Note: the PDK is modified. The flow below ran on ASAP7 with modified .lib files, in which the cells' delays, pin capacitances and power were randomly rescaled. The results are therefore not those of the original ASAP7. The other PDK files (.lef, .gds, wire RC) are unchanged.

**config.mk**
```make
export PLATFORM = asap7
export DESIGN_NAME = regfile_wr_arbiter
export DESIGN_NICKNAME = d
export VERILOG_FILES = /design/src/rtl/regfile_wr_arbiter_pkg.sv /design/src/rtl/regfile_wr_arbiter_rr_pick4.sv /design/src/rtl/regfile_wr_arbiter.sv
export SDC_FILE = /design/constraint.sdc
export NUM_CORES = 1
export LEC_CHECK = 0
export ABC_AREA = 1
export BUFFER_PORTS_ARGS = -buffer_cell BUFx2_ASAP7_75t_R
export CAP_MARGIN = 20
export CORE_ASPECT_RATIO = 2
export CORE_UTILIZATION = 25
export CORNER = TC
export DETAILED_ROUTE_END_ITERATION = 6
export PLACE_DENSITY = 0.52
export SYNTH_ARGS = -nofsm -noshare
export SYNTH_HDL_FRONTEND = slang
export SYNTH_HIERARCHICAL = 1
export SYNTH_MINIMUM_KEEP_SIZE = 0
export SYNTH_SLANG_ARGS = --single-unit
export TC_NLDM_LIB_FILES = /design/modified/asap7sc7p5t_AO_RVT_TT_nldm_211120.lib /design/modified/asap7sc7p5t_INVBUF_RVT_TT_nldm_220122.lib /design/modified/asap7sc7p5t_OA_RVT_TT_nldm_211120.lib /design/modified/asap7sc7p5t_SIMPLE_RVT_TT_nldm_211120.lib /design/modified/asap7sc7p5t_SEQ_RVT_TT_nldm_220123.lib
```
**constraint.sdc**
```tcl
# times in ps, capacitances in fF
create_clock -name clk -period 750 [get_ports clk]
set_clock_uncertainty 20 [all_clocks]
set_input_delay 37.5 -clock clk [delete_from_list [all_inputs] [get_ports clk]]
set_output_delay 37.5 -clock clk [all_outputs]
set_load 2 [all_outputs]
```
**src/rtl/regfile_wr_arbiter_pkg.sv**
```systemverilog
// Shared constants for the register-file write-port arbiter: source indices,
// RegDst select codes and the fixed $29/$31 destinations.
// Pure declarations, no logic; imported by regfile_wr_arbiter and rr_pick4.
package regwr_pkg;

  // Request/ack bit position of each write source
  localparam int SRC_RT = 0;
  localparam int SRC_RD = 1;
  localparam int SRC_SP = 2;
  localparam int SRC_RA = 3;

  // RegDst mux select code; numerically equal to the source index
  typedef logic [1:0] regdst_t;

  localparam regdst_t RDST_RT = 2'b00;
  localparam regdst_t RDST_RD = 2'b01;
  localparam regdst_t RDST_SP = 2'b10;
  localparam regdst_t RDST_RA = 2'b11;

  // Implicit destinations for stack-pointer and link writes
  localparam logic [4:0] REG_SP = 5'd29;
  localparam logic [4:0] REG_RA = 5'd31;

  // One-hot request/ack mask for a select code
  function automatic logic [3:0] sel_onehot(input regdst_t sel);
    logic [3:0] oh;
    oh = 4'b0000;
    oh[sel] = 1'b1;
    return oh;
  endfunction

endpackage

```
**src/rtl/regfile_wr_arbiter_rr_pick4.sv**
```systemverilog
// rr_pick4: 4-way round-robin picker; search starts at index ptr and wraps.
// Latency: purely combinational. Backpressure: none, a grant is only a selection.
// Only built when REGWR_RR_EN is defined; the fixed-priority build never uses it.
`ifdef REGWR_RR_EN
module rr_pick4
  import regwr_pkg::*;
(
  input  logic [3:0] req,
  input  logic [1:0] ptr,
  output logic [3:0] gnt,
  output logic       vld
);

  // Walk ptr, ptr+1, ... (mod 4) and grant the first requesting index
  always_comb begin
    logic [1:0] idx;
    gnt = 4'b0000;
    idx = 2'b00;
    for (int k = 0; k < 4; k++) begin
      idx = ptr + k[1:0];
      if ((gnt == 4'b0000) && req[idx]) begin
        gnt[idx] = 1'b1;
      end
    end
    vld = |req;
  end

endmodule
`endif

```
**src/rtl/regfile_wr_arbiter.sv**
```systemverilog
// regfile_wr_arbiter: grants one of four register-file write sources per cycle (macro REGWR_RR_EN = round-robin, else fixed ra>sp>rd>rt).
// Latency: req before edge N -> registered reg_write/ack/wr_* valid for cycle N..N+1.
// Backpressure: losers hold req; the source acked this cycle is masked so it is never granted twice in a row.
module regfile_wr_arbiter
  import regwr_pkg::*;
#(
  parameter int DATA_W = 32
) (
  input  logic              clk,
  input  logic              reset,
  input  logic [3:0]        req,
  input  logic [4:0]        rt_addr,
  input  logic [4:0]        rd_addr,
  input  logic [DATA_W-1:0] wdata0,
  input  logic [DATA_W-1:0] wdata1,
  input  logic [DATA_W-1:0] wdata2,
  input  logic [DATA_W-1:0] wdata3,
  output logic [3:0]        ack,
  output logic [1:0]        regdst_sel,
  output logic [4:0]        wr_addr,
  output logic [DATA_W-1:0] wr_data,
  output logic              reg_write,
  output logic              busy
);

  logic [3:0]        ack_q, ack_d;
  logic              reg_write_q, reg_write_d;
  regdst_t           regdst_sel_q, regdst_sel_d;
  logic [4:0]        wr_addr_q, wr_addr_d;
  logic [DATA_W-1:0] wr_data_q, wr_data_d;

  logic [3:0] elig;
  logic       grant_vld;
  regdst_t    grant_idx;

  // A requester sees its ack one cycle before it can drop req, so mask it here
  assign elig = req & ~ack_q;

`ifdef REGWR_RR_EN
  logic [1:0] ptr_q, ptr_d;
  logic [3:0] rr_gnt;

  rr_pick4 u_rr_pick4 (
    .req (elig),
    .ptr (ptr_q),
    .gnt (rr_gnt),
    .vld (grant_vld)
  );

  // Encode the one-hot round-robin grant into a select code
  always_comb begin
    grant_idx = RDST_RT;
    unique case (rr_gnt)
      4'b0010: grant_idx = RDST_RD;
      4'b0100: grant_idx = RDST_SP;
      4'b1000: grant_idx = RDST_RA;
      default: grant_idx = RDST_RT;
    endcase
  end

  // Next search starts just past the winner; pointer holds when nothing is granted
  always_comb begin
    ptr_d = ptr_q;
    if (grant_vld) begin
      ptr_d = grant_idx + 2'd1;
    end
  end

  // Round-robin pointer; reset points at rt so rt wins first
  always_ff @(posedge clk or posedge reset) begin
    if (reset) begin
      ptr_q <= 2'b00;
    end else begin
      ptr_q <= ptr_d;
    end
  end
`else
  // Fixed priority ra > sp > rd > rt
  always_comb begin
    grant_vld = |elig;
    grant_idx = RDST_RT;
    if (elig[SRC_RA]) begin
      grant_idx = RDST_RA;
    end else if (elig[SRC_SP]) begin
      grant_idx = RDST_SP;
    end else if (elig[SRC_RD]) begin
      grant_idx = RDST_RD;
    end
  end
`endif

  // Resolve the winner's destination/data; $0 retires the requester without writing
  always_comb begin
    ack_d        = 4'b0000;
    reg_write_d  = 1'b0;
    regdst_sel_d = regdst_sel_q;
    wr_addr_d    = wr_addr_q;
    wr_data_d    = wr_data_q;
    if (grant_vld) begin
      regdst_sel_d = grant_idx;
      unique case (grant_idx)
        RDST_RT: begin wr_addr_d = rt_addr; wr_data_d = wdata0; end
        RDST_RD: begin wr_addr_d = rd_addr; wr_data_d = wdata1; end
        RDST_SP: begin wr_addr_d = REG_SP;  wr_data_d = wdata2; end
        default: begin wr_addr_d = REG_RA;  wr_data_d = wdata3; end
      endcase
      ack_d       = sel_onehot(grant_idx);
      reg_write_d = (wr_addr_d != 5'd0);
    end
  end

  // Write-stage register: WRITE when ack/reg_write are set, IDLE otherwise
  always_ff @(posedge clk or posedge reset) begin
    if (reset) begin
      ack_q        <= 4'b0000;
      reg_write_q  <= 1'b0;
      regdst_sel_q <= RDST_RT;
      wr_addr_q    <= 5'd0;
      wr_data_q    <= '0;
    end else begin
      ack_q        <= ack_d;
      reg_write_q  <= reg_write_d;
      regdst_sel_q <= regdst_sel_d;
      wr_addr_q    <= wr_addr_d;
      wr_data_q    <= wr_data_d;
    end
  end

  assign ack        = ack_q;
  assign reg_write  = reg_write_q;
  assign regdst_sel = regdst_sel_q;
  assign wr_addr    = wr_addr_q;
  assign wr_data    = wr_data_q;
  assign busy       = |req;

endmodule

```
**asap7_excerpts/config.mk**
```make
# Some lines of asap7/config.mk
# A value set with ?= is a default, which the design's own settings replace.
export DONT_USE_CELLS          = *x1p*_ASAP7* *xp*_ASAP7*
export DONT_USE_CELLS          += SDF* ICG*
export MIN_ROUTING_LAYER       ?= M2
export MIN_CLK_ROUTING_LAYER   ?= M4
export MAX_ROUTING_LAYER       ?= M7
```
**asap7_excerpts/tech.lef**
```lef
# Some lines of asap7/lef/asap7_tech_1x_201209.lef
LAYER M2
  TYPE ROUTING ;
  DIRECTION HORIZONTAL ;
  WIDTH 0.018 ;
  PITCH 0.045 0.036 ;
END M2
LAYER M3
  TYPE ROUTING ;
  DIRECTION VERTICAL ;
  PITCH 0.036 ;
  WIDTH 0.018 ;
END M3
LAYER M4
  TYPE ROUTING ;
  DIRECTION HORIZONTAL ;
  PITCH 0.048 ;
  WIDTH 0.024 ;
END M4
LAYER M5
  TYPE ROUTING ;
  DIRECTION VERTICAL ;
  PITCH 0.048 ;
  WIDTH 0.024 ;
END M5
LAYER M6
  TYPE ROUTING ;
  DIRECTION HORIZONTAL ;
  PITCH 0.064 ;
  WIDTH 0.032 ;
END M6
LAYER M7
  TYPE ROUTING ;
  DIRECTION VERTICAL ;
  PITCH 0.064 ;
  WIDTH 0.032 ;
  TYPE ROUTING ;
  DIRECTION VERTICAL ;
END M7
# Some lines of asap7/lef/asap7sc7p5t_28_R_1x_220121a.lef
SITE asap7sc7p5t
  CLASS CORE ;
  SIZE 0.054 BY 0.270 ;
END asap7sc7p5t
```
**asap7_excerpts/setRC.tcl**
```tcl
# Some lines of asap7/setRC.tcl
# Resistance in kohm and capacitance in fF, per um of wire. Final timing uses extracted values instead.
set_layer_rc -layer M2 -resistance 4.62311E-02 -capacitance 1.84542E-01
set_layer_rc -layer M3 -resistance 3.63251E-02 -capacitance 1.53955E-01
set_layer_rc -layer M4 -resistance 2.03083E-02 -capacitance 1.89434E-01
set_layer_rc -layer M5 -resistance 1.93005E-02 -capacitance 1.71593E-01
set_layer_rc -layer M6 -resistance 1.18619E-02 -capacitance 1.76146E-01
set_layer_rc -layer M7 -resistance 1.25311E-02 -capacitance 1.47030E-01
set_wire_rc -signal -resistance 3.23151E-02 -capacitance 1.73323E-01
set_wire_rc -clock -resistance 5.13971E-02 -capacitance 1.44549E-01
```
**asap7_excerpts/modified/cells.lib**
```liberty
/* modified .lib: these are not the original PDK's values */
/* An excerpt, not the whole library; the values are the modified ones that the flow read. It holds,
   for a selection of cell families, the type with the most instances after synthesis of run 1. Some
   cells of the worst setup path after synthesis of run 1 are included. Some of that path's arcs
   have their delay table, with only the index points near the path's slews and loads. Of an arc's
   conditions, only those that set its delay on the path are kept. The other tables are samples, cut
   to their first index points. All files have the units and conditions of the first. Everything
   else is left out. */
/* /design/modified/asap7sc7p5t_AO_RVT_TT_nldm_211120.lib (modified) */
library (asap7sc7p5t_AO_RVT_TT_nldm_211120) {
  delay_model : table_lookup;
  capacitive_load_unit (1,ff);
  leakage_power_unit : "1pW";
  time_unit : "1ps";
  voltage_unit : "1V";
  nom_voltage : 0.7;
  lu_table_template (delay_template_7x7_x1) {
    variable_1 : input_net_transition;
    variable_2 : total_output_net_capacitance;
  }
  cell (AO22x1_ASAP7_75t_R) {
    area : 0.13122;
    leakage_power () {
      value : 280.768;
    }
    pin (Y) {
      direction : output;
      function : "(A1 * A2) + (B1 * B2)";
    }
    pin (A1) {
      direction : input;
      capacitance : 0.31356;
    }
    pin (A2) {
      direction : input;
      capacitance : 0.343204;
    }
    pin (B1) {
      direction : input;
      capacitance : 0.333423;
    }
    pin (B2) {
      direction : input;
      capacitance : 0.355691;
    }
  }
  cell (AOI21x1_ASAP7_75t_R) {
    area : 0.11664;
    pin (Y) {
      direction : output;
      function : "(!A1 * !B) + (!A2 * !B)";
      timing () {
        related_pin : "B";
        timing_sense : negative_unate;
        timing_type : combinational;
        when : "(A1 * !A2)";
        cell_rise (delay_template_7x7_x1) {
          index_1 ("5, 10, 20");
          index_2 ("0.36, 0.72");
          values ( \
            "12.4988, 14.5921", \
            "14.6327, 16.6908", \
            "18.5695, 21.1305" \
          );
        }
      }
    }
    pin (A1) {
      direction : input;
      capacitance : 0.934517;
    }
    pin (A2) {
      direction : input;
      capacitance : 0.809163;
    }
    pin (B) {
      direction : input;
      capacitance : 0.952871;
    }
  }
}
/* /design/modified/asap7sc7p5t_INVBUF_RVT_TT_nldm_220122.lib (modified) */
library (asap7sc7p5t_INVBUF_RVT_TT_nldm_211120) {
  lu_table_template (delay_template_7x7_x1) {
    variable_1 : input_net_transition;
    variable_2 : total_output_net_capacitance;
  }
  cell (BUFx2_ASAP7_75t_R) {
    area : 0.0729;
    leakage_power () {
      value : 212.825;
    }
    pin (Y) {
      direction : output;
      function : "A";
    }
    pin (A) {
      direction : input;
      capacitance : 0.523593;
    }
  }
  cell (BUFx3_ASAP7_75t_R) {
    area : 0.08748;
    pin (Y) {
      direction : output;
      function : "A";
      timing () {
        related_pin : "A";
        timing_sense : positive_unate;
        timing_type : combinational;
        cell_rise (delay_template_7x7_x1) {
          index_1 ("10, 20");
          index_2 ("2.88, 5.76");
          values ( \
            "21.6484, 26.3312", \
            "25.2754, 29.9267" \
          );
        }
      }
    }
    pin (A) {
      direction : input;
      capacitance : 0.616998;
    }
  }
  cell (INVx1_ASAP7_75t_R) {
    area : 0.04374;
    leakage_power () {
      value : 99.7597;
    }
    pin (Y) {
      direction : output;
      function : "!A";
      timing () {
        related_pin : "A";
        timing_sense : negative_unate;
        timing_type : combinational;
        cell_rise (delay_template_7x7_x1) {
          index_1 ("5, 10, 20");
          index_2 ("0.72, 1.44, 2.88");
          values ( \
            "8.70301, 12.4, 19.6251", \
            "10.9612, 14.636, 21.8143", \
            "14.6074, 19.2384, 26.6674" \
          );
        }
      }
    }
    pin (A) {
      direction : input;
      capacitance : 0.51454;
    }
  }
}
/* /design/modified/asap7sc7p5t_OA_RVT_TT_nldm_211120.lib (modified) */
library (asap7sc7p5t_OA_RVT_TT_nldm_211120) {
  lu_table_template (delay_template_7x7_x1) {
    variable_1 : input_net_transition;
    variable_2 : total_output_net_capacitance;
  }
  power_lut_template (power_template_7x7_x1) {
    variable_1 : input_transition_time;
    variable_2 : total_output_net_capacitance;
  }
  cell (OAI21x1_ASAP7_75t_R) {
    area : 0.11664;
    leakage_power () {
      value : 312.39;
    }
    pin (Y) {
      direction : output;
      function : "(!A1 * !A2) + (!B)";
      timing () {
        related_pin : "B";
        timing_sense : negative_unate;
        timing_type : combinational;
        when : "(!A1 * A2)";
        cell_fall (delay_template_7x7_x1) {
          index_1 ("5, 10, 20");
          index_2 ("2.88, 5.76, 11.52, 23.04");
          values ( \
            "14.1346, 22.131, 38.1093, 69.7103", \
            "15.6187, 23.6913, 39.5387, 71.2639", \
            "18.7918, 26.7386, 42.7622, 74.2682" \
          );
        }
      }
      internal_power () {
        related_pin : "B";
        when : "(!A1 * A2)";
        rise_power (power_template_7x7_x1) {
          index_1 ("5, 10, 20");
          index_2 ("0.72, 1.44");
          values ( \
            "0.197209, 0.199327", \
            "0.191465, 0.195301", \
            "0.188969, 0.19009" \
          );
        }
      }
    }
    pin (A1) {
      direction : input;
      capacitance : 0.94554;
    }
    pin (A2) {
      direction : input;
      capacitance : 0.809622;
    }
    pin (B) {
      direction : input;
      capacitance : 1.06309;
    }
  }
}
/* /design/modified/asap7sc7p5t_SIMPLE_RVT_TT_nldm_211120.lib (modified) */
library (asap7sc7p5t_SIMPLE_RVT_TT_nldm_211120) {
  lu_table_template (delay_template_7x7_x1) {
    variable_1 : input_net_transition;
    variable_2 : total_output_net_capacitance;
  }
  power_lut_template (power_template_7x7_x1) {
    variable_1 : input_transition_time;
    variable_2 : total_output_net_capacitance;
  }
  cell (AND3x1_ASAP7_75t_R) {
    area : 0.08748;
    leakage_power () {
      value : 144.087;
    }
    pin (Y) {
      direction : output;
      function : "(A * B * C)";
      timing () {
        related_pin : "A";
        timing_sense : positive_unate;
        timing_type : combinational;
        cell_rise (delay_template_7x7_x1) {
          index_1 ("40, 80, 160");
          index_2 ("0.72, 1.44");
          values ( \
            "26.9161, 30.2493", \
            "32.6485, 35.9884", \
            "40.7404, 44.2" \
          );
        }
      }
    }
    pin (A) {
      direction : input;
      capacitance : 0.430521;
    }
    pin (B) {
      direction : input;
      capacitance : 0.403701;
    }
    pin (C) {
      direction : input;
      capacitance : 0.403172;
    }
  }
  cell (NAND2x1_ASAP7_75t_R) {
    area : 0.08748;
    leakage_power () {
      value : 204.368;
    }
    pin (Y) {
      direction : output;
      function : "(!A) + (!B)";
      internal_power () {
        related_pin : "B";
        rise_power (power_template_7x7_x1) {
          index_1 ("5, 10");
          index_2 ("0.72, 1.44");
          values ( \
            "0.215223, 0.223785", \
            "0.206756, 0.213464" \
          );
        }
      }
    }
    pin (A) {
      direction : input;
      capacitance : 0.722834;
    }
    pin (B) {
      direction : input;
      capacitance : 0.722942;
    }
  }
  cell (NAND2x2_ASAP7_75t_R) {
    area : 0.1458;
    pin (Y) {
      direction : output;
      function : "(!A) + (!B)";
      timing () {
        related_pin : "A";
        timing_sense : negative_unate;
        timing_type : combinational;
        cell_rise (delay_template_7x7_x1) {
          index_1 ("40, 80");
          index_2 ("2.88, 5.76");
          values ( \
            "30.3401, 38.5033", \
            "41.6176, 52.6156" \
          );
        }
      }
    }
    pin (A) {
      direction : input;
      capacitance : 1.4031;
    }
    pin (B) {
      direction : input;
      capacitance : 1.48885;
    }
  }
  cell (NOR2x1_ASAP7_75t_R) {
    area : 0.08748;
    leakage_power () {
      value : 134.583;
    }
    pin (Y) {
      direction : output;
      function : "(!A * !B)";
      timing () {
        related_pin : "A";
        timing_sense : negative_unate;
        timing_type : combinational;
        cell_rise (delay_template_7x7_x1) {
          index_1 ("5, 10");
          index_2 ("0.72, 1.44, 2.88");
          values ( \
            "13.7693, 17.9317, 26.1318", \
            "16, 20.1953, 28.438" \
          );
        }
      }
    }
    pin (A) {
      direction : input;
      capacitance : 0.821115;
    }
    pin (B) {
      direction : input;
      capacitance : 0.834088;
    }
  }
  cell (OR4x1_ASAP7_75t_R) {
    area : 0.10206;
    leakage_power () {
      value : 241.609;
    }
    pin (Y) {
      direction : output;
      function : "(A) + (B) + (C) + (D)";
      timing () {
        related_pin : "A";
        timing_sense : positive_unate;
        timing_type : combinational;
        cell_rise (delay_template_7x7_x1) {
          index_1 ("5, 10, 20");
          index_2 ("0.72, 1.44");
          values ( \
            "20.5147, 25.1745", \
            "23.0909, 27.7288", \
            "27.5216, 32.1621" \
          );
        }
      }
    }
    pin (A) {
      direction : input;
      capacitance : 0.542519;
    }
    pin (B) {
      direction : input;
      capacitance : 0.502188;
    }
    pin (C) {
      direction : input;
      capacitance : 0.498477;
    }
    pin (D) {
      direction : input;
      capacitance : 0.516181;
    }
  }
  cell (TIEHIx1_ASAP7_75t_R) {
    area : 0.04374;
    leakage_power () {
      value : 1.08727;
    }
    pin (H) {
      direction : output;
      function : "1";
    }
  }
}
/* /design/modified/asap7sc7p5t_SEQ_RVT_TT_nldm_220123.lib (modified) */
library (asap7sc7p5t_SEQ_RVT_TT_nldm_220123) {
  lu_table_template (delay_template_7x7) {
    variable_1 : input_net_transition;
    variable_2 : total_output_net_capacitance;
  }
  power_lut_template (passive_power_template_7x1) {
    variable_1 : input_transition_time;
  }
  cell (DFFASRHQNx1_ASAP7_75t_R) {
    area : 0.37908;
    leakage_power () {
      value : 660.791;
    }
    pin (QN) {
      direction : output;
      function : "IQN";
      timing () {
        related_pin : "CLK";
        timing_sense : non_unate;
        timing_type : rising_edge;
        cell_fall (delay_template_7x7) {
          index_1 ("5, 10");
          index_2 ("2.88, 5.76");
          values ( \
            "67.8883, 81.4518", \
            "69.6349, 83.1982" \
          );
        }
      }
    }
    pin (CLK) {
      direction : input;
      capacitance : 0.449012;
      internal_power () {
        when : "(!D * !RESETN * !SETN * !QN)";
        rise_power (passive_power_template_7x1) {
          index_1 ("5, 10, 20");
          values ( \
            "0.224292, 0.221851, 0.217752" \
          );
        }
      }
    }
    pin (D) {
      direction : input;
      capacitance : 0.544829;
    }
    pin (RESETN) {
      direction : input;
      capacitance : 0.717596;
    }
    pin (SETN) {
      direction : input;
      capacitance : 1.04707;
    }
    ff (IQN,IQNN) {
      clear : "!SETN";
      clocked_on : "CLK";
      next_state : "!D";
      preset : "!RESETN";
    }
  }
}
```
The following results are with the modified .lib, not the original.
# Word-level counts from Yosys, hierarchy flattened
# Index checks and enable logic that the tools add are counted.
[op_classes]
n_lt_le_gt_ge = 2
n_eq_ne = 2
mux = 10
bitwise = 2
n_reduce_logical = 5
[ops]
columns = ["operator", "n"]
rows = [
  ["case mux 32 bit (3 select lines)", 1],
  ["case mux 5 bit (3 select lines)", 1],
  ["OR reduction 4 bit", 2],
  ["two-way mux 5 bit", 1],
  ["nonzero test 5 bit", 1],
  ["bitwise AND 4 bit", 1],
  ["two-way mux 2 bit", 2],
  ["two-way mux 4 bit", 1],
  ["NOT 4 bit", 1],
  ["less-than comparator 2 x 3 -> 1 bit, second input constant", 1],
  ["two-way mux 1 bit", 3],
  ["demux 1 bit (select 2 bit)", 1],
  ["equality test 2 x 1 -> 1 bit, second input constant", 1],
  ["equality test 2 bit, second input constant", 1],
  [">= comparator 2 x 1 -> 1 bit, second input constant", 1],
  ["zero test 2 bit", 1],
  ["logical AND 1 bit", 1],
]
[word_totals]
ff_bits = 44
input_bits = 144
output_inout_bits = 45
wordCells = 26

# Depth between registers and ports, before layout
# Gate-level depths: netlist of run 1.
[logic_depth]
depth_word = 10
depth_mapped = 9
ltp_nobuf = 7

# Worst setup path after synthesis of run 1
# Ideal clock, no wire load.
[synth_timing]
kind = "register to register"
start = "register ack_q[3], in the netlist ack[3]"
end = "register regdst_sel_q[0], in the netlist regdst_sel[0]"
setup_ps = 28.9
arrival_ps = 268.9
t_required_ps = 701.1
setup_slack_ps = 432.2
path_stages_with_launch = 8
path_buffers = 2
period_less_slack_ps = 317.8
path_cell_list = "DFFASRHQNx1 > NAND2x2 > AND3x1 > BUFx3 > OAI21x1 > BUFx3 > AND3x1 > AOI21x1"
[synth_via]
elab_chain_len = 3
word_cells_on_any_way = 4
cone_classes = "mux (1); bitwise (2); reduce/logical (1)"
[synth_lines]
columns = ["item", "line", "rtl"]
rows = [
  ["start: declaration", "regfile_wr_arbiter.sv:26", "logic [3:0] ack_q, ack_d;"],
  ["start signal: assignment", "regfile_wr_arbiter.sv:121", "ack_q <= ack_d;"],
  ["NOT 4 bit *", "regfile_wr_arbiter.sv:37", "assign elig = req & ~ack_q;"],
  ["bitwise AND 4 bit *", "regfile_wr_arbiter.sv:37", ""],
  ["OR reduction 4 bit / two-way mux 2 bit (equally long branches)", "regfile_wr_arbiter.sv:80, regfile_wr_arbiter.sv:82", ""],
  ["end signal: assignment", "regfile_wr_arbiter.sv:123", "regdst_sel_q <= regdst_sel_d;"],
  ["end: declaration", "regfile_wr_arbiter.sv:28", "regdst_t regdst_sel_q, regdst_sel_d;"],
]
# Mark *: on every way between the ends. The rest lies on a longest branch, timed or not.
# A chain may end at the register's enable or synchronous reset.

# Worst setup path after layout of run 1
[layout_timing]
start = "register ack_q[3], in the netlist ack[3]"
end = "register wr_data_q[29], in the netlist wr_data[29]"
[layout_via]
elab_chain_len = 5
word_cells_on_any_way = 8
cone_classes = "eq/ne (2); mux (2); bitwise (2); reduce/logical (2)"
[layout_lines]
columns = ["item", "line", "rtl"]
rows = [
  ["NOT 4 bit *", "regfile_wr_arbiter.sv:37", ""],
  ["bitwise AND 4 bit *", "regfile_wr_arbiter.sv:37", ""],
  ["two-way mux 2 bit", "regfile_wr_arbiter.sv:82", "if (elig[SRC_RA]) begin"],
  ["equality test 2 bit, or another cell as far along", "regfile_wr_arbiter.sv:101", "unique case (grant_idx)"],
  ["case mux 32 bit (3 select lines)", "regfile_wr_arbiter.sv:101", ""],
  ["end signal: assignment", "regfile_wr_arbiter.sv:125", "wr_data_q <= wr_data_d;"],
  ["end: declaration", "regfile_wr_arbiter.sv:30", "logic [DATA_W-1:0] wr_data_q, wr_data_d;"],
]
# Marked as above.

# Cells and area after synthesis of run 1, for the excerpt's cell types
[synth_cell_usage]
columns = ["lib_cell", "n", "area_um2"]
rows = [
  ["NAND2x1", 85, 7.436],
  ["INVx1", 70, 3.062],
  ["DFFASRHQNx1", 44, 16.680],
  ["OAI21x1", 40, 4.666],
  ["AO22x1", 31, 4.068],
  ["AND3x1", 20, 1.750],
  ["BUFx2", 14, 1.021],
  ["NOR2x1", 6, 0.525],
  ["BUFx3", 5, 0.437],
  ["NAND2x2", 1, 0.146],
  ["AOI21x1", 1, 0.117],
  ["OR4x1", 1, 0.102],
  ["TIEHIx1", 1, 0.044],
  ["types not in the excerpt (10)", 86, 8.281],
  ["total", 405, 48.333],
]

# Cell delays on the worst setup path before layout of run 1
# Ideal clock, no wire load.
[synth_launch]
kind = "register to register"
launch_clock_arrival_ps = 0.0
[synth_path_arcs]
columns = ["lib_cell", "arc", "edge_in_out", "input_slew_ps", "fanout", "output_load_fF", "arc_delay_ps"]
rows = [
  ["DFFASRHQNx1", "CLK to QN", "rise to fall", 0.0, 9, 4.89, 75.6],
  ["NAND2x2", "A to Y", "fall to rise", 51.4, 10, 4.18, 37.6],
  ["AND3x1", "A to Y", "rise to rise", 41.2, 1, 0.62, 26.6],
  ["BUFx3", "A to Y", "rise to rise", 11.1, 7, 3.77, 23.5],
  ["OAI21x1", "B to Y", "rise to fall", 17.1, 8, 6.50, 27.9],
  ["BUFx3", "A to Y", "fall to fall", 44.6, 10, 9.05, 43.6],
  ["AND3x1", "A to Y", "fall to fall", 28.2, 1, 0.95, 18.9],
  ["AOI21x1", "B to Y", "fall to rise", 8.9, 1, 0.54, 15.2],
]
[synth_path_end]
arrival_ps = 268.9
t_required_ps = 701.1
setup_slack_ps = 432.2

The following results are with the modified .lib, not the original.
==> results of run 1 <==
-- synth_stat cells, drive strengths merged --
cell and number:
INV 104, OA21 5, OAI21 40, TIEHI 1
AND4 3, AND3 20, BUF 22, OA31 1
AND2 6, AOI21 1, NAND3 17, AO21 16
AO22 31, NAND2 86, NOR2 6, OR4 1
DFFASRHQN 44, OAI22 1
-- power by group through the flow --
stage	clock [uW]	sequential (uW)	combinational, uW
6_report	35.2	66.7	94.2
5_1_grt	38.6	67.5	100
4_1_cts	36.7	66.9	94.9
2_1_floorplan	0	67.0	52.3
3_3_place_gp	0	68.2	82.2
3_5_place_dp	0	68.4	82.9
-- state kept, by name (all words and copies together), names as in the netlist --
name / cells
wr_addr: 5
wr_data: 32
regdst_sel: 2
ack: 4
reg_write: 1
-- final timing paths --
path	endpoint	slack (ps)	cells past startpoint
min in group asynchronous	wr_data[30]	15	4
setup / recovery	wr_data[29]	203	9
hold / removal	wr_data[4]	2	4
hold reg to reg	regdst_sel[1]	35	1
max in group asynchronous	wr_data[13]	650	4
setup reg to reg	wr_data[29]	203	9
-- layout make-up --
class                           instances  area, sq um
Fill cell                            1080          117
Tie cell                               44         1.92
Tap cell                              144         4.20
Inverter                              104         5.09
Sequential cell                        44         16.7
Timing Repair Buffer                  270         19.7
Multi-Input combinational cell        234         24.6
Clock inverter                          1       0.0875
Clock buffer                            5        0.510
-- per-layer routing --
metal	wire length [um]	global-route usage	share of wire	vias up
M1	-	-	-	1810
M2	457	0.121	0.31	2239
M3	757	0.154	0.52	233
M4	107	0.0221	0.073	120
M5	139	0.0460	0.095	0
M6	0	0	0	0
M7	0	0	0	-
-- through the flow --
step | std cells | util
2_1_floorplan | 448 | -
3_3_place_gp | 760 | 0.350
3_5_place_dp | 760 | 0.350
4_1_cts | 841 | 0.381
5_1_grt | 846 | 0.383
6_report | 846 | 0.383
-- cells by family after synthesis --
logic type             Yosys count
flip-flops                      44
AO/OA/AOI/OAI                   95
AND/OR/NAND/NOR                139
buffers and inverters          126
other                            1
-- worst max-delay path: stages (launching register included) --
cell         delay [ps]
DFFASRHQNx1         113
NAND2x2              54
AND3x1               93
OAI21x1              40
BUFx3                73
NAND3x1              40
BUFx2                30
OAI21x1               8
BUFx2                24
INVx2                 8
==> results_dict.tcl, run 1 <==
set metrics [dict create \
    layout_common_cells "268 x BUFx2, 85 x NAND2x1, 69 x INVx1" \
    remaining_drc_errors 0 \
    drive_above_1_share 0.462 \
    n_antenna_cell 0 \
    rsz0062_at_grt "false" \
    synth-adder-area-share 0 \
    postCtsSetupBuffers 0 \
    cts_tree "done" \
    seq_area_frac_synth 0.345 \
    synth_comb_area_leader "simple AND/OR/NAND/NOR gates" \
    wirelength_mm 1.46 \
    power_frac_clock 0.179 \
    final_nets 847 \
    io_buffers 188 \
    slew_viol_final 0 \
    finalPower_uw 196 \
    r2r_start "ack[3]" \
    cap_violations 0 \
    ys_ff_latch 44 \
    grt_pass1_vias 4693 \
    grt-ovfl-total 0 \
    ios 189 \
    fin_area_sq_um 72.8 \
    placed_area_sq_um 66.4 \
    p_leak_uw 0.0957 \
    p_sw_frac 0.386 \
    critPathKind "reg2reg" \
    clock_latency_ps 65 \
    synth_cells 405 \
    synth_xor_area_frac 0 \
    p_sw_uw 75.8 \
    worst_pin_slew_ps 193 \
    die_y_um 21.7 \
    post-place-ws_ps 240 \
    ir_worst_vdd_mv 0.958 \
    period_needed_ps 547 \
    comb_power_share 0.480 \
    finalSetupViolCount 0 \
    num_vias 4402 \
    cts.sinks 44 \
    netlist_area_sq_um 48.3 \
    hold_viol_final 0 \
    dieArea_sq_um 256 \
    via_per_inst 5.20 \
    ys_warn_count 32 \
    endpoint_kind "flip-flop" \
    yosys.area_share.simple 0.280 \
    worst_slack_ps 203 \
    ant_nets 0 \
    internal_power_uw 120 \
    hold_path_class "in2reg" \
    yosysTopAreaCell "DFFASRHQNx1" \
    arrival_ps 576 \
    synth_area_leaders "DFFASRHQNx1 35%, NAND2x1 15%, OAI21x1 9.7%" \
    cts_made_buffers 5 \
    holdBufCountCts 75 \
    max_freq_ghz 1.83 \
    hpwl_mm 1.16 \
    crit_start "ack[3]" \
    status "finished, final reports clean" \
    gp_congestion 0.539 \
    grt_usage 0.0708 \
    post_cts_resize_count 0 \
    grt_pass1_wl_mm 2.26 \
    cts.htree.levels 2 \
    synthToLayoutAreaGrowth_pct 50.7 \
    avgRoutedWirePerCell_um 1.73 \
    grt_start_max_net_pins 45 \
    synth_top_area_frac 0.345 \
    startpoint_type "flip-flop" \
    powerDensity_nw_per_um2 2690 \
    tns_ps 0 \
    slew_headroom 0.396 \
    min_from "wdata0[4]" \
    final_common_cell "BUFx2" \
    synth.avg_cell_area_sq_um 0.119 \
    cts_buffer_depth 2 \
    drt_first_pass_iters 3 \
    post-route-period-util 0.730 \
    core_area_sq_um 190 \
    whs_ps 1.95 \
    cp.required_ps 779 \
    p_seq_frac 0.340 \
    cts_root_buf "BUFx4" \
    start_util 0.254 \
    placementRows 72 \
    synth_compound_area_frac 0.230 \
    drtIter0Drc 37 \
    path_max_fanout 43 \
    die_x_um 11.8 \
    synth.distinct_cells 23 \
    clk_pin_slew_ps 28 \
]
Note: power is estimated with default switching activity, not from simulation.
==> inputs of run 2 (changes only) <==
--- a/config.mk
+++ b/config.mk
@@ -12,7 +12,7 @@
 export CORE_UTILIZATION = 25
 export CORNER = TC
 export DETAILED_ROUTE_END_ITERATION = 6
-export PLACE_DENSITY = 0.52
+export PLACE_DENSITY = 0.53
 export SYNTH_ARGS = -nofsm -noshare
 export SYNTH_HDL_FRONTEND = slang
 export SYNTH_HIERARCHICAL = 1
==> constraint.sdc (replaced) <==
# times in ps, capacitances in fF
create_clock -name clk -period 438 [get_ports clk]
set_clock_uncertainty 20 [all_clocks]
set_input_delay 21.9 -clock clk [delete_from_list [all_inputs] [get_ports clk]]
set_output_delay 21.9 -clock clk [all_outputs]
set_load 2 [all_outputs]
The following results are with the modified .lib, not the original.
==> results_dict.tcl, run 2 (synthesis results as in run 1) <==
set metrics [dict create \
    cap_violations 0 \
    period_needed_ps 411 \
    r2r_end "reg_write" \
    slew_viol_final 0 \
    endpoint_kind "flip-flop" \
    path_max_fanout 34 \
    ios 189 \
    final_common_cell "BUFx2" \
    placementRows 72 \
    remaining_drc_errors 0 \
    cts_buffer_depth 2 \
    reg2reg_depth 9 \
    p_sw_frac 0.383 \
    holdBufCountCts 145 \
    io_buffers 188 \
    grt_usage 0.0756 \
    critPathKind "reg2reg" \
    stdcell_count 915 \
    cts.sinks 44 \
    drive_above_1_share 0.508 \
    n_antenna_cell 0 \
    grt_pass1_wl_mm 2.46 \
    hold_path_depth 6 \
    startpoint_type "flip-flop" \
    hpwl_mm 1.19 \
    hold_end "wr_data[7]" \
    slew_headroom 0.229 \
    via_per_inst 5.36 \
    layout_common_cells "333 x BUFx2, 85 x NAND2x1, 70 x INVx1" \
    finalPower_uw 364 \
    cts_root_buf "BUFx4" \
    comb_power_share 0.511 \
    rsz0062_at_grt "false" \
    core_area_sq_um 190 \
    grt-ovfl-total 0 \
    r2r_start "ack[2]" \
    largest_register_ffs 32 \
    clock_latency_ps 64 \
    post_cts_resize_count 0 \
    max_freq_ghz 2.43 \
    p_sw_uw 139 \
    ir_worst_vdd_mv 1.56 \
    internal_power_uw 224 \
    ant_nets 0 \
    drt_first_pass_iters 3 \
    gp_congestion 0.542 \
    wirelength_mm 1.57 \
    cts.htree.levels 2 \
    finalSetupViolCount 0 \
    die_y_um 21.7 \
    final_nets 914 \
    dieArea_sq_um 256 \
    tns_ps 0 \
    clk_pin_slew_ps 29 \
    powerDensity_nw_per_um2 4680 \
    p_leak_uw 0.104 \
    post-place-cells 762 \
    drtIter0Drc 53 \
    p_seq_frac 0.312 \
    num_vias 4907 \
    avgRoutedWirePerCell_um 1.71 \
    grt_pass1_vias 5266 \
    cts_made_buffers 5 \
    arrival_ps 454 \
    cp.required_ps 481 \
    hold_path_class "in2reg" \
    cts_tree "done" \
    worst_pin_slew_ps 247 \
    synthToLayoutAreaGrowth_pct 61.1 \
    hold_viol_final 0 \
    die_x_um 11.8 \
    grt_start_max_net_pins 45 \
    power_frac_clock 0.177 \
    post-route-period-util 0.939 \
    min_from "wdata2[7]" \
    r2r_slack_ps 27 \
    start_util 0.254 \
    postCtsSetupBuffers 0 \
    status "finished, final reports clean" \
]
## run 2: per-stage QoR
step	util	hold slack [ps]	area [sq um]	setup WS, ps
after global placement	0.350	25.9	66.6	63.0
after detailed placement	0.350	26.4	66.6	61.1
after floorplan	-	21.3	50.2	120
after global routing	0.410	2.25	77.9	6.65
after CTS	0.410	0.334	77.9	33.3
final	0.410	3.08	77.9	26.8
## run 2: final cells by class
cell class                      instances  area, sq um
Fill cell                            1051          112
Tap cell                              144         4.20
Multi-Input combinational cell        234         24.6
Timing Repair Buffer                  337         24.6
Tie cell                               44         1.92
Clock buffer                            5        0.510
Inverter                              104         5.09
Clock inverter                          3        0.204
Sequential cell                        44         16.7
## run 2: worst max path at each step
stage,start,end,slack (ps),cells after the start
after floorplan,ack[3],regdst_sel[0],120,7
after global placement,req[3],reg_write,63,8
after detailed placement,req[3],reg_write,61,8
after CTS,ack[2],reg_write,33,9
after global routing,ack[2],reg_write,7,9
final,ack[2],reg_write,27,9
## run 2: power by group through the flow
stage / Sequential (uW) / Clock (uW) / Combinational, uW
2_1_floorplan: 115 / 0 / 89.5
3_3_place_gp: 116 / 0 / 142
3_5_place_dp: 116 / 0 / 143
4_1_cts: 114 / 67.2 / 187
5_1_grt: 115 / 70.0 / 197
6_report: 114 / 64.5 / 186
## run 2: critical path: stages, from the launching register on
cell and delay, ps:
DFFASRHQNx1 69, NAND2x1 35, AND3x1 93, INVx1 62, NOR2x1 44, OAI22x1 18, BUFx2 25, OAI21x1 11
BUFx2 22, INVx1 8
## run 2: routing by layer
| layer | routed length, um | part of all wire | track usage | vias up |
|---|---|---|---|---|
| M7 | 0 | 0 | 0 | - |
| M6 | 0 | 0 | 0 | 0 |
| M5 | 147 | 0.094 | 0.0458 | 0 |
| M4 | 116 | 0.074 | 0.0200 | 128 |
| M3 | 835 | 0.53 | 0.174 | 298 |
| M2 | 467 | 0.30 | 0.124 | 2535 |
| M1 | - | - | - | 1946 |
==> inputs of run 3 (changes only) <==
--- a/config.mk
+++ b/config.mk
@@ -8,7 +8,7 @@
 export ABC_AREA = 1
 export BUFFER_PORTS_ARGS = -buffer_cell BUFx2_ASAP7_75t_R
 export CAP_MARGIN = 20
-export CORE_ASPECT_RATIO = 2
+export CORE_ASPECT_RATIO = 0.5
 export CORE_UTILIZATION = 25
 export CORNER = TC
 export DETAILED_ROUTE_END_ITERATION = 6
The following results are with the modified .lib, not the original.
==> results_dict.tcl, run 3 (synthesis results as in run 1) <==
set metrics [dict create \
    placementRows 36 \
    grt_pass1_vias 5109 \
    post_cts_resize_count 0 \
    die_y_um 11.8 \
    arrival_ps 427 \
    hold_path_class "in2reg" \
    cap_violations 0 \
    start_util 0.254 \
    endpoint_kind "flip-flop" \
    period_needed_ps 399 \
    largest_register_ffs 32 \
    cts.sinks 44 \
    cts.htree.levels 2 \
    r2r_start "ack[3]" \
    post-route-period-util 0.910 \
    final_nets 906 \
    remaining_drc_errors 0 \
    startpoint_type "flip-flop" \
    drt_first_pass_iters 4 \
    critPathKind "reg2reg" \
    gp_congestion 0.549 \
    io_buffers 188 \
    ant_nets 0 \
    layout_common_cells "324 x BUFx2, 85 x NAND2x1, 70 x INVx1" \
    path_max_fanout 43 \
    wl_m3_um 704 \
    synthToLayoutAreaGrowth_pct 56.3 \
    holdBufCountCts 136 \
    wl_m2_um 516 \
    cp.required_ps 467 \
    ios 189 \
    wirelength_mm 1.46 \
    grt_start_max_net_pins 44 \
    max_freq_ghz 2.51 \
    clk_pin_slew_ps 28 \
    dieArea_sq_um 256 \
    rsz0062_at_grt "false" \
    post-place-ws_ps 96.4 \
    hold_viol_final 0 \
    status "finished, final reports clean" \
    crit_start "ack[3]" \
    final_common_cell "BUFx2" \
    cts_buffer_depth 2 \
    powerDensity_nw_per_um2 5080 \
    grt_usage 0.0697 \
    worst_slack_ps 39.3 \
    via_per_inst 5.78 \
    num_vias 4824 \
    finalSetupViolCount 0 \
    hpwl_mm 1.10 \
    drive_above_1_share 0.503 \
    fillerInstances 1076 \
    avgRoutedWirePerCell_um 1.75 \
    ir_worst_vdd_mv 1.58 \
    cts_made_buffers 5 \
    core_area_sq_um 191 \
    grt-ovfl-total 0 \
    clock_latency_ps 63 \
    worst_pin_slew_ps 203 \
    drtIter0Drc 65 \
    cts_tree "done" \
    cts_root_buf "BUFx4" \
    tns_ps 0 \
    n_antenna_cell 0 \
    wl_m4_um 80 \
    postCtsSetupBuffers 0 \
    p_leak_uw 0.104 \
    min_from "rd_addr[4]" \
    grt_pass1_wl_mm 2.28 \
    slew_viol_final 0 \
    slew_headroom 0.364 \
    die_x_um 21.7 \
]
-- run 3: changes by cell type in the layout (fill, tap and decap cells not counted) --
cell,before,now
BUFx16f,0,1
INVx3,1,0
INVx4,2,1
BUFx3,4,5
BUFx2,333,324
BUFx8,0,1
-- run 3: final timing paths --
kind	endpoint	slack (ps)	cells past startpoint
worst max-delay path	wr_data[25]	39	10
worst min-delay path	wr_addr[4]	2	6
worst max register to register	wr_data[25]	39	10
worst min register to register	regdst_sel[1]	36	1
max in group asynchronous	wr_data[14]	284	5
min in group asynchronous	wr_data[5]	12	4
-- run 3: through the flow --
step | area, sq um | utilization | total power [uW] | hold slack (ps) | instances
floorplan | 50.2 | - | 204 | 21.3 | 448
global placement | 64.6 | 0.339 | 258 | 26.4 | 691
detailed placement | 64.6 | 0.339 | 259 | 26.0 | 691
CTS | 75.5 | 0.396 | 387 | 0.0530 | 835
global route | 75.5 | 0.396 | 401 | 1.48 | 835
finish | 75.5 | 0.396 | 384 | 2.02 | 835
-- run 3: routing by layer --
| layer | GRT usage | up-vias | part of all wire |
|---|---|---|---|
| M2 | 0.136 | 2451 | 0.35 |
| M5 | 0.0354 | 0 | 0.11 |
| M3 | 0.153 | 281 | 0.48 |
| M6 | 0 | 0 | 0 |
| M1 | - | 1930 | - |
| M4 | 0.0149 | 162 | 0.055 |
| M7 | 0 | - | 0 |
-- run 3: cell type report --
cell class | count | area (sq um) | area share
Clock buffer | 7 | 1.01 | 0.0133
Clock inverter | 1 | 0.0437 | 0.000579
Inverter | 104 | 5.09 | 0.0674
Multi-Input combinational cell | 234 | 24.6 | 0.326
Sequential cell | 44 | 16.7 | 0.221
Tap cell | 72 | 2.10 | 0.0278
Tie cell | 44 | 1.92 | 0.0255
Timing Repair Buffer | 329 | 24.1 | 0.318
-- run 3: worst max-delay path: stages (launching register included) --
cell	delay [ps]
DFFASRHQNx1	70
NAND2x2	33
AND3x1	32
OAI21x1	18
BUFx3	75
NAND3x1	38
BUFx2	29
OAI21x1	9
BUFx2	24
INVx2	8
BUFx2	18
-- run 3: power by group --
group / total, uW / internal, uW / leakage [uW] / switching (uW)
logic: 184 / 96.6 / 0.0835 / 87.2
clock network: 86.4 / 47.5 / 0.00215 / 39.0
registers: 113 / 103 / 0.0180 / 10.3
total: 384 / 247 / 0.104 / 136
